==> config.mk <==
export PLATFORM = ihp-sg13g2
export DESIGN_NAME = fp_accum_seq
export DESIGN_NICKNAME = d
export VERILOG_FILES = /design/src/rtl/fp_accum_seq.sv
export SDC_FILE = /design/constraint.sdc
export NUM_CORES = 1
export LEC_CHECK = 0
export BUFFER_PORTS_ARGS = -buffer_cell sg13g2_buf_4
export CORE_UTILIZATION = 30
export CTS_BUF_LIST = sg13g2_buf_8
export DETAILED_ROUTE_END_ITERATION = 16
export SLEW_MARGIN = 10
export SYNTH_ARGS = -nofsm -noshare
export SYNTH_HDL_FRONTEND = slang
export SYNTH_SLANG_ARGS = --single-unit
==> constraint.sdc <==
create_clock -name clk -period 2.3 [get_ports clk]
set_input_delay 0.46 -clock clk [delete_from_list [all_inputs] [get_ports clk]]
set_output_delay 0.46 -clock clk [all_outputs]
set_load 0.1 [all_outputs]
==> src/rtl/fp_accum_seq.sv <==
// fp_accum_seq: streams bf16 elements through the external combinational fp_add stage,
// keeping a running sum, sticky exception flags and an element count per sequence.
module fp_accum_seq #(
  parameter int CNT_W = 8
) (
  input  logic             clk,
  input  logic             reset,
  input  logic             in_valid,
  output logic             in_ready,
  input  logic [15:0]      in_data,
  input  logic             in_last,
  output logic [15:0]      add_opA,
  output logic [15:0]      add_opB,
  input  logic [15:0]      add_sum,
  input  logic             add_overflow,
  input  logic             add_underflow,
  input  logic             add_inexact,
  output logic             out_valid,
  input  logic             out_ready,
  output logic [15:0]      out_data,
  output logic [2:0]       out_flags,
  output logic [CNT_W-1:0] out_count
);
  typedef enum logic [1:0] {IDLE, WAIT, EXEC, DONE} state_t;
  state_t           r_state, w_next;
  logic [15:0]      r_acc, r_opb;
  logic [2:0]       r_flags;
  logic [CNT_W-1:0] r_count;
  logic             r_last;
  logic             w_accept;
  assign in_ready  = (r_state == IDLE) || (r_state == WAIT);
  assign out_valid = r_state == DONE;
  assign w_accept  = in_valid & in_ready;
  assign add_opA   = r_acc;
  assign add_opB   = r_opb;
  assign out_data  = r_acc;
  assign out_flags = r_flags;
  assign out_count = r_count;
  always_comb begin
    w_next = r_state;
    case (r_state)
      IDLE:    w_next = w_accept ? (in_last ? DONE : WAIT) : IDLE;
      WAIT:    w_next = w_accept ? EXEC : WAIT;
      EXEC:    w_next = r_last ? DONE : WAIT;
      default: w_next = out_ready ? IDLE : DONE;
    endcase
  end
  always_ff @(posedge clk or posedge reset) begin
    if (reset) begin
      r_state <= IDLE;
      r_acc   <= '0;
      r_opb   <= '0;
      r_flags <= '0;
      r_count <= '0;
      r_last  <= 1'b0;
    end else begin
      r_state <= w_next;
      case (r_state)
        IDLE: if (w_accept) begin
          // first element bypasses the adder, which mishandles a zero operand
          r_acc   <= in_data;
          r_count <= {{(CNT_W-1){1'b0}}, 1'b1};
        end
        WAIT: if (w_accept) begin
          r_opb  <= in_data;
          r_last <= in_last;
        end
        EXEC: begin
          r_acc   <= add_sum;
          r_flags <= r_flags | {add_overflow, add_underflow, add_inexact};
          r_count <= (&r_count) ? r_count : r_count + 1'b1;
        end
        default: if (out_ready) begin
          r_acc   <= '0;
          r_opb   <= '0;
          r_flags <= '0;
          r_count <= '0;
          r_last  <= 1'b0;
        end
      endcase
    end
  end
endmodule

Yosys cells after proc, flatten, opt, wreduce, memory -nomap -nowiden

Cells that the tools add are included.

Word-level logic and storage cells: 49
Input port bits: 40
Register bits: 46
Output and inout bits: 61

Bitwise operators: 5
Reductions and logical operators: 12
Muxes and demuxes: 19
Equality and inequality tests: 6
Add/sub/neg operators: 1

Operators by type and width:

| operator              | number |
|---|---|
| $pmux W16 S3          | 1 |
| $mux W16              | 2 |
| $pmux W16 S2          | 1 |
| $mux W8               | 3 |
| $pmux W8 S3           | 1 |
| $mux W2               | 5 |
| $add A8 B1 Y8 const B | 1 |
| $reduce_and A8 Y1     | 1 |
| $ne A2 B2 Y1 const B  | 3 |
| $pmux W2 S3           | 1 |
| $pmux W3 S2           | 1 |
| $reduce_and A3 Y1     | 2 |
| $eq A2 B2 Y1 const B  | 2 |
| $reduce_and A4 Y1     | 1 |
| $reduce_bool A2 Y1    | 2 |
| $reduce_or A2 Y1      | 2 |
| $mux W3               | 1 |
| $not A1 Y1            | 3 |
| $or A3 B3 Y3          | 1 |
| $reduce_bool A3 Y1    | 1 |
| $eq A2 B1 Y1 const B  | 1 |
| $logic_not A2 Y1      | 1 |
| $mux W1               | 2 |
| $pmux W1 S2           | 1 |
| 3 further kinds       | 3 |

Longest topological paths before layout

Gate-level depths: netlist of the first run.

Depth in word-level cells: 5
Mapped depth: 7
Depth with buffers taken out: 4

Worst setup path after synthesis of the first run

OpenSTA, ideal clock, no wires.

Path kind: register -> register
Start: register r_count[0], in the netlist out_count[0]
End: register r_count[0], in the netlist out_count[0]
Setup time: 0.121 ns
Period minus slack after synthesis: 1.388 ns
Arrival: 1.267 ns
Required time: 2.179 ns
Buffers on the path: 1
Path slack: 0.912 ns
Cell stages (with the launch flop): 6
Cells stage by stage: dfrbpq_1 -> and4_1 -> buf_8 -> and4_2 -> a21oi_2 -> mux2_1

Cells in the longest elaborated chain, start to end: 3
Elaborated cells between the ends (all ways): 6
Classes of those cells: 1 x add/sub; 1 x eq/ne; 2 x mux; 2 x reduce/logical

RTL lines:

| element                                            | line | source |
|---|---|---|
| start: declaration                                 | 28   | `logic [CNT_W-1:0] r_count;` |
| start signal: assignment                           | 62   | `r_count <= {{(CNT_W-1){1'b0}}, 1'b1};` |
| start signal: assignment                           | 71   | `r_count <= (&r_count) ? r_count : r_count + 1'b1;` |
| $add A8 B1 Y8 or $reduce_and A8 Y1 (tied branches) | 71   |  |
| $mux W8 or $ne A2 B2 Y1 (tied branches)            | -    |  |
| $pmux W8 S3 or $reduce_and A4 Y1 (tied branches)   | -    |  |

Parallel ways exist; a longest one is shown, timed or not. The select of a mux whose other input is x is not followed.
A chain may end at the register's enable or synchronous reset.

Final worst setup path of the first run

Start: register r_state[0]
End: register r_acc[4], in the netlist add_opA[4]

Cells in the longest elaborated chain, start to end: 5
Elaborated cells between the ends (all ways): 10
Classes of those cells: 3 x eq/ne; 1 x mux; 2 x bitwise; 4 x reduce/logical

RTL lines:

| element                                          | line   | source |
|---|---|---|
| start: declaration                               | 25     | `state_t r_state, w_next;` |
| start signal: assignment                         | 57     | `r_state <= w_next;` |
| $eq A2 B1 Y1 or $logic_not A2 Y1 (tied branches) | 31, 58 |  |
| $logic_or A1 B1 Y1                               | 31     | `assign in_ready = (r_state == IDLE) \|\| (r_state == WAIT);` |
| $and A1 B1 Y1                                    | 33     | `assign w_accept = in_valid & in_ready;` |
| $ne A2 B2 Y1 (no line)                           | -      |  |
| $reduce_and A3 Y1 (no line)                      | -      |  |
| end signal: assignment                           | 61     | `r_acc <= in_data;` |
| end signal: assignment                           | 69     | `r_acc <= add_sum;` |
| end: declaration                                 | 26     | `logic [15:0] r_acc, r_opb;` |

Parallel ways exist; a longest one is shown, timed or not.

==> run metrics, run 1 <==
largest buffer count on any clock path=2; TAP cells=0; number of buffers created by CTS=9; Syn Area/Cell=16.2 um2; Ports=101; yosys warns=1; Distinct cells, synth=28; mux share of post-synthesis cell area=0.430%; Crit. End Element=flop; Worst R2R Setup Slack=0.78 ns; Layout area overhead=37.6%; first-pass GRT wire length=14700 um; worst path arrival time=1.58 ns; Pleak=540 nW; # fillers=867; area leader, netlist=dfrbpq_1; Initial Util=30.5%; vias in the first global route=2185; RSZ-0062 raised after global routing=false; area share of and/or/nand/nor cells after synthesis=17.2%; Post-Layout Cell Count=369; top post-synthesis cells by area=dfrbpq_1, a21oi_1, a21o_1; Total GRT Usage=5.65%; postcts setup bufs=0; Period minus WS final=1.52 ns; sequential cell area=2250 um2; slew margin rel.=90.3%; Resize count post-CTS=0; H-tree levels=3; syn_nets=301; DIE HEIGHT=154 um; Setup CP Type=reg -> reg; XOR/XNOR Fraction of Synth Area=0.688%; die width=154 um; final worst-path cycle share=66.1%; HPWL Detailed=8010 um; pwr dens=814 nW/um2; Skew-Pair Late Insertion Delay=0.17 ns; antenna fix cells=0; via density per instance=5.58; Max Slew Vio Count=0; clk sinks=46; Setup violations, final=0; largest family of logic cells by synthesized area=compound AO/OA/AOI/OAI gates; Synth top area share=53.4%; remaining global-route overflow=0; Yosys reg bits=46; # nets final=409; die area=23600 um2; Final Wtd Congestion=0.532; Fin Clk Skew=0.00252 ns; maximum vdd ir drop=7.86 mV; MaxCap Viol Count=0; setup TNS=0 ns; Final ANT Viol Nets=0; Worst setup SP type=flop; Fmax=658 MHz; I/O Buffers=100; status=finished clean; Routed Wire Length=9750 um; clock root buffer=buf_8; core area=13800 um2; Post-Syn Area=4220 um2; CP Max Fanout=8; Residual DRC=0; Final Util=42.0%; Tot Pwr=4.73 mW; largest net degree at the start of global routing=9; Hold Crit Class=reg -> reg; max-fanout violation count=0; Clock Pin Slew Worst Setup and Hold Paths=0.03 ns; DR pass1 iterations=4; sequential fraction of the synthesis area=53.4%; initial antenna violation count=0; hold violation count in the final report=0; CTS tree=done; share of cells above drive strength 1=32.0%; Placed Cells=358; Worst Tran Pin Value=0.243 ns; Row Count=31; Post-Syn Instances=261; WL/cell=26.4 um; Compound-Gate Fraction of Synth Area=17.7%; area of the multi-input gates=1520 um2; total number of vias=2060; DRT iter0 DRCs=56; Hold Buf Count CTS=0; CP Data Required Time=2.36 ns
==> flip-flops by register name (all words and copies together) (netlist names) <==
register	cells
add_opA	16
add_opB	16
out_count	8
out_flags	3
r_state	2
r_last	1
==> path summary, 6_finish.rpt <==
| check | start | end | cells after the start |
|---|---|---|---|
| max | r_state[0] | add_opA[4] | 8 |
| min | add_opB[2] | add_opB[2] | 2 |
| max reg2reg | r_state[0] | add_opA[4] | 8 |
| min reg2reg | add_opB[2] | add_opB[2] | 2 |
| max in group asynchronous | reset | add_opB[10] | 5 |
| min in group asynchronous | reset | add_opB[0] | 2 |
==> power by group <==
| part | internal [mW] | total, mW | switching [mW] |
|---|---|---|---|
| combinational | 0.684 | 2.60 | 1.91 |
| sequential | 1.49 | 1.64 | 0.151 |
| clock | 0.290 | 0.488 | 0.197 |
| total | 2.47 | 4.73 | 2.26 |
==> cell usage in the layout, fill, tap and decap left out <==
master,synthesis,final
a22oi_1,2,2
o21ai_1,22,22
nand3_1,22,22
inv_1,25,27
or2_1,1,1
inv_2,1,1
nor2_1,7,7
and4_2,1,1
a21oi_2,2,2
a21o_1,17,17
xor2_1,1,1
buf_1,20,26
nor2b_2,1,1
nor3_1,17,17
xnor2_1,1,1
buf_4,4,100
mux2_1,1,1
buf_2,6,3
and2_1,18,18
dfrbpq_1,46,46
nand2b_1,3,3
nor4_1,1,1
nand2_1,6,6
buf_8,2,9
nor2_2,1,1
a21oi_1,31,31
and4_1,1,1
nand4_1,1,1
==> stage by stage <==
| stage | instance area [um2] | setup WS, ns | hold WS, ns |
|---|---|---|---|
| floorplan | 4220 | 0.829 | 0.276 |
| CTS | 5810 | 0.795 | 0.301 |
| global route | 5810 | 0.640 | 0.320 |
| finish | 5810 | 0.780 | 0.297 |
| detailed placement | 5580 | 0.665 | 0.293 |
| global placement | 5580 | 0.726 | 0.292 |
==> cells by family (layout without fill, tap and decap cells) <==
kind of cell | count (synthesis) | count (layout)
simple gates | 80 | 80
compound gates | 74 | 74
buf+inv | 58 | 166
flops | 46 | 46
xor+xnor | 2 | 2
mux | 1 | 1
==> synthesized netlist by cell type <==
library cell and n:
buf_1 20, a21oi_1 31, dfrbpq_1 46, a21o_1 17
and4_1 1, xor2_1 1, or2_1 1, o21ai_1 22
nand2b_1 3, nor2_2 1, a21oi_2 2, and4_2 1
inv_2 1, nor3_1 17, buf_8 2, nand2_1 6
nor2b_2 1, buf_2 6, nand3_1 22, nor4_1 1
buf_4 4, nand4_1 1, nor2_1 7, a22oi_1 2
and2_1 18, xnor2_1 1, mux2_1 1, inv_1 25
==> worst max-delay path, stage by stage (launching register included) <==
cell and delay (ns):
dfrbpq_1 0.21, buf_1 0.18, nand2b_1 0.11, a22oi_1 0.23, buf_1 0.19, buf_2 0.14, buf_1 0.16, nor3_1 0.07
a21o_1 0.11
==> per-layer routing <==
layer | routed length [um] | track usage (%) | vias to the layer above
Metal1 | - | - | 1121
Metal2 | 4950 | 13.3 | 927
Metal3 | 4720 | 9.70 | 12
Metal4 | 74 | 0 | 0
Metal5 | 0 | 0 | -
==> area by class of cell <==
class	instances	area share, %
clock inverter	2	0.188
multi-input combinational	157	26.2
clock buffer	9	3.66
sequential	46	38.8
timing repair buffer	129	28.7
inverter	26	2.47
(Power assumes the default switching activity.)
==> run 2: changes to the inputs <==
- clock period: 2.3 -> 1.6 ns (I/O delays scaled with it)
==> run 2 against run 1 <==
  * Clock power up 40%
  * Critical path depth fell by 5
  * Design area grew 0.81%
  * Global-route usage rose by 0.28 points
  * Count of clock-buffer cells in the layout did not move
  * Setup slack lost 0.49 ns
  * Cell count rose by 1.9%
  * Combinational power grew 43%
  * Critical path type is now reg -> out
  * Critical endpoint is now in_ready
==> run metrics, run 2 (synthesis gave the netlist of run 1 again) <==
Metal2 wire length=5120 um (+3.4%); clock root buffer=buf_8; Row Count=31 (unchanged); first-pass GRT wire length=15600 um (+5.9%); Worst Tran Pin Value=0.221 ns (-0.0226 ns); Final ANT Viol Nets=0 (unchanged); CTS tree=done; Critical Path Slowest Stage Cell=buf_4; hold violation count in the final report=0 (unchanged); sequential power share=35.0% (+0.2 points); Pleak=540 nW (+0.12%); DRT iter0 DRCs=121 (+120%); clk sinks=46 (unchanged); share of cells above drive strength 1=30.9% (-1.1 points); clock share of power=10.1% (-0.2 points); Logic pwr share=55.0% (about the same); largest net degree at the start of global routing=9 (unchanged); initial antenna violation count=0 (unchanged); RSZ-0062 raised after global routing=false; Clock Pin Slew Worst Setup and Hold Paths=0.03 ns (about the same); worst path arrival time=0.99 ns (-0.59 ns); switching pwr=3.24 mW (+43%); status=finished clean; Fmax=762 MHz; Worst R2R Setup Slack=0.39 ns (-0.39 ns); Residual DRC=0 (unchanged); TAP cells=0 (unchanged); core area=13800 um2 (unchanged); Resize count post-CTS=0 (unchanged); die width=154 um (unchanged); H-tree levels=3 (unchanged); total number of vias=2117 (+2.8%); Setup violations, final=0 (unchanged); # fillers=859 (-0.92%); Period minus WS final=1.31 ns; Initial Util=30.5% (unchanged); Setup CP Type=reg -> out; maximum vdd ir drop=8.94 mV (+14%); slew margin rel.=91.2% (+0.90 points); Hold Buf Count CTS=0 (unchanged); WL Metal3=4670 um (-1.1%); vias in the first global route=2261 (+3.5%); post-place setup slack=0.292 ns (-0.373 ns); Skew-Pair Late Insertion Delay=0.17 ns (about the same); MaxCap Viol Count=0 (unchanged); Hold Crit Class=reg -> reg; # nets final=416 (+1.7%); setup TNS=0 ns (unchanged); max-fanout violation count=0 (unchanged); WL/cell=26.8 um (+1.4%); die area=23600 um2 (unchanged); DIE HEIGHT=154 um (unchanged); via density per instance=5.63 (+0.85%); largest buffer count on any clock path=2 (unchanged); Layout area overhead=38.7%; final worst-path cycle share=82.0%; Worst setup SP type=flop; number of buffers created by CTS=9 (unchanged); remaining global-route overflow=0 (unchanged); DR pass1 iterations=4 (unchanged); Largest stage delay, worst path=0.24 ns (about the same); Total GRT Usage=5.93% (+0.28 points); commonest non-fill, non-tap cell in the layout=buf_4; Metal4 routed WL=275 um (+270%); CP Max Fanout=8 (unchanged); P_int=3.56 mW (+44%); CP Data Required Time=1.28 ns (-1.08 ns); Crit. End Element=primary output; HPWL Detailed=8370 um (+4.4%); antenna fix cells=0 (unchanged); worst-path cell chain=buf_1, inv_1, buf_4; final setup slack of the worst path=0.287 ns (-0.492 ns); Routed Wire Length=10100 um (+3.3%); I/O Buffers=100 (unchanged); most frequent cells in the layout=buf_4, dfrbpq_1, buf_1; Ports=101 (unchanged); Final Wtd Congestion=0.533 (+0.23%); postcts setup bufs=0 (unchanged); Fin Clk Skew=0.000949 ns (-0.00157 ns); Sw Ratio=47.6% (-0.20 points); Max Slew Vio Count=0 (unchanged); pwr dens=1160 nW/um2 (+43%)
==> run 2: cell types whose count changed in the layout (fill, tap and decap cells not counted) <==
cell / before / now
buf_1: 26 / 35
buf_2: 3 / 1
==> run 2: worst max-delay path, delay by kind of cell, from the launching register on <==
kind,cells,cell delay [ns]
buf+inv,3,0.61
flops,1,0.22
==> run 2: final cells by class <==
type                            instances  area, um2  area share, %
Inverter                               26        143           2.45
Clock inverter                          2       10.9          0.186
Clock buffer                            9        212           3.63
Sequential cell                        46       2250           38.5
Multi-Input combinational cell        157       1520           25.9
Timing Repair Buffer                  136       1710           29.3
==> run 2: path summary, 6_finish.rpt <==
path,from,endpoint,cells after the start
min in group asynchronous,reset,add_opB[0],2
worst max register to register,r_state[1],add_opA[9],6
worst min-delay path,r_last,r_last,2
worst min register to register,r_last,r_last,2
worst max-delay path,r_state[1],in_ready,3
max in group asynchronous,reset,add_opB[11],4
==> run 2: power groups by stage <==
stage               clock network (mW)  logic (mW)  registers (mW)
finish                           0.683        3.73            2.38
global route                     0.758        3.94            2.43
CTS                              0.706        3.78            2.39
detailed placement                   0        3.77            2.40
global placement                     0        3.73            2.38
floorplan                            0        1.64            3.55
==> run 2: metrics by stage <==
stage,power (mW),area [um2],cells,hold slack [ns],utilization [%]
global route,7.13,5850,376,0.300,42.3
finish,6.79,5850,376,0.299,42.3
CTS,6.87,5850,376,0.301,42.3
global placement,6.12,5630,365,0.289,40.7
floorplan,5.18,4220,261,0.276,-
detailed placement,6.17,5630,365,0.293,40.7
==> run 2: metal layers <==
metal / vias up / share of wire, % / global-route usage [%]
Metal3: 48 / 46 / 9.67
Metal4: 0 / 2.7 / 0.0972
Metal5: - / 0 / 0
Metal2: 934 / 51 / 14.5
Metal1: 1135 / - / -
==> run 3: changes to the inputs <==
- ABC_AREA: not set -> 1
- clock period: 1.6 -> 1.4 ns (I/O delays scaled with it)
==> run 3 against run 2 <==
  * Combinational power increased by 16%
  * Utilization up 2.3 points
  * Flip-flop and latch count unchanged
  * Design area decreased by 4.6%
  * Non-clock buffer count decreased by 8
  * Register-to-register slack lost 0.20 ns
  * Clock power rose by 16%
  * Die area down 5.2%
  * Critical endpoint is now add_opA[0]
  * Highest routed layer unchanged
==> run metrics, run 3 <==
CTS tree=done; remaining global-route overflow=0 (unchanged); Setup CP Type=reg -> reg; Worst Tran Pin Value=0.252 ns (+0.0316 ns); max-fanout violation count=0 (unchanged); first-pass GRT wire length=14700 um (-5.7%); Distinct cells, synth=19 (-32%); Setup violations, final=0 (unchanged); Clock Pin Slew Worst Setup and Hold Paths=0.03 ns (about the same); Total GRT Usage=6.08% (+0.15 points); Crit. End Element=flop; total number of vias=1965 (-7.2%); worst-path cell chain=inv_1, nor2_1, inv_1, nand2_2, buf_8, buf_1, nor2_1, a21oi_1; Layout area overhead=41.8%; Skew-Pair Late Insertion Delay=0.17 ns (about the same); commonest non-fill, non-tap cell in the layout=buf_4; Post-Syn Area=3940 um2 (-6.7%); Period minus WS final=1.21 ns; top cells by count, synth=dfrbpq_1, a21oi_1, inv_1; Worst R2R Setup Slack=0.19 ns (-0.20 ns); Resize count post-CTS=0 (unchanged); DRT iter0 DRCs=106 (-12%); Syn Area/Cell=16.1 um2 (-0.25%); yosys warns=1 (unchanged); largest net degree at the start of global routing=9 (unchanged); number of buffers created by CTS=9 (unchanged); Row Count=29 (-6.5%); Synth Flop Type=dfrbpq_1; WL/cell=27.6 um (+3.1%); maximum vdd ir drop=12.2 mV (+36%); Initial Util=31.4% (+0.92 points); area leader, netlist=dfrbpq_1; Max Slew Vio Count=0 (unchanged); I/O Buffers=100 (unchanged); WL Metal3=3800 um (-19%); HPWL Detailed=8330 um (-0.42%); # fillers=767 (-11%); antenna fix cells=0 (unchanged); Largest stage delay, worst path=0.27 ns (+0.03 ns); vias in the first global route=2128 (-5.9%); hold slack=0.283 ns (-0.0157 ns); status=finished clean; DR pass1 iterations=4 (unchanged); Ports=101 (unchanged); most frequent cells in the layout=buf_4, dfrbpq_1, inv_1; H-tree levels=3 (unchanged); MaxCap Viol Count=0 (unchanged); Critical Path Slowest Stage Cell=dfrbpq_1; # nets final=396 (-4.8%); via density per instance=5.52 (-2.0%); syn_nets=284 (-5.6%); core area=12500 um2 (-9.5%); die area=22400 um2 (-5.2%); clock root buffer=buf_8; Hold Buf Count CTS=0 (unchanged); Post-Syn Instances=244 (-6.5%); Final Wtd Congestion=0.512 (-3.9%); CP Max Fanout=8 (unchanged); postcts setup bufs=0 (unchanged); final worst-path cycle share=86.1%; pwr dens=1410 nW/um2 (+21%); Fmax=830 MHz; Residual DRC=0 (unchanged); CP Data Required Time=1.44 ns (+0.16 ns); share of cells above drive strength 1=34.0% (+3.1 points); setup TNS=0 ns (unchanged); initial antenna violation count=0 (unchanged); Final ANT Viol Nets=0 (unchanged); largest buffer count on any clock path=2 (unchanged); clk sinks=46 (unchanged); TAP cells=0 (unchanged); Yosys reg bits=46 (unchanged); sequential fraction of the synthesis area=57.3% (+3.9 points); Fin Clk Skew=0.00293 ns (+0.00199 ns); Hold Crit Class=in -> reg; top post-synthesis cells by area=dfrbpq_1, a21oi_1, nand3_1; Synth top area share=57.3% (+3.9 points); worst path arrival time=1.25 ns (+0.26 ns); die width=150 um (-2.6%); Metal4 routed WL=221 um (-20%); Metal2 wire length=5800 um (+13%); DIE HEIGHT=150 um (-2.6%); Routed Wire Length=9830 um (-2.4%); slew margin rel.=89.9% (-1.3 points); Pleak=475 nW (-12%); count leader, synth=dfrbpq_1; Worst setup SP type=flop; hold violation count in the final report=0 (unchanged); Tot Pwr=7.86 mW (+16%); RSZ-0062 raised after global routing=false
run 3: cell types whose count changed after synthesis, sizes merged, moves of 2 or more:
cell,before,now
a22oi,2,16
a21oi,33,27
and2,18,0
buf,32,27
and4,2,0
nand2,6,23
nor2,8,25
nor3,17,1
nand3,22,24
inv,26,28
a21o,17,0
run 3: final cells by class:
type	instances	area, um2	area share (%)
clock buffer	9	212	3.80
sequential	46	2250	40.4
timing repair buffer	128	1680	30.1
clock inverter	2	10.9	0.195
inverter	28	156	2.80
multi-input combinational	143	1270	22.7
run 3: cells by family after synthesis:
| kind of cell | synth area share, % |
|---|---|
| AND/OR/NAND/NOR | 16.7 |
| AO/OA/AOI/OAI | 15.5 |
| flip-flops | 57.3 |
| buffers and inverters | 10.6 |
run 3: critical path: cells and delay by family, from the launching register on:
family          cells  cell delay (ns)
compound gates      1             0.07
buf+inv             4             0.43
flops               1             0.27
simple gates        3             0.30
run 3: power breakdown:
part	switching, mW	internal [mW]
sequential	0.267	2.48
clock	0.313	0.476
combinational	3.23	1.09
total	3.81	4.05
run 3: worst paths after layout:
| kind | end | cells after the start | from |
|---|---|---|---|
| min reg2reg | out_flags[2] | 2 | out_flags[2] |
| max in group asynchronous | add_opA[11] | 4 | reset |
| min in group asynchronous | out_count[3] | 2 | reset |
| max reg2reg | add_opA[0] | 8 | r_state[1] |
| min | add_opB[11] | 3 | in_data[11] |
| max | add_opA[0] | 8 | r_state[1] |
run 3: per-stage QoR:
step	cells	util [%]	instance area, um2	setup WS [ns]
after floorplan	244	-	3940	0.0541
after global placement	345	42.8	5360	0.247
after detailed placement	345	42.8	5360	0.206
after CTS	356	44.6	5580	0.211
after global routing	356	44.6	5580	0.0659
final	356	44.6	5580	0.195
run 3: per-layer routing:
layer,track usage (%),vias to the layer above,part of all wire (%)
Metal2,16.7,881,59
Metal4,0,0,2.2
Metal3,8.54,23,39
Metal1,-,1061,-
Metal5,0,-,0
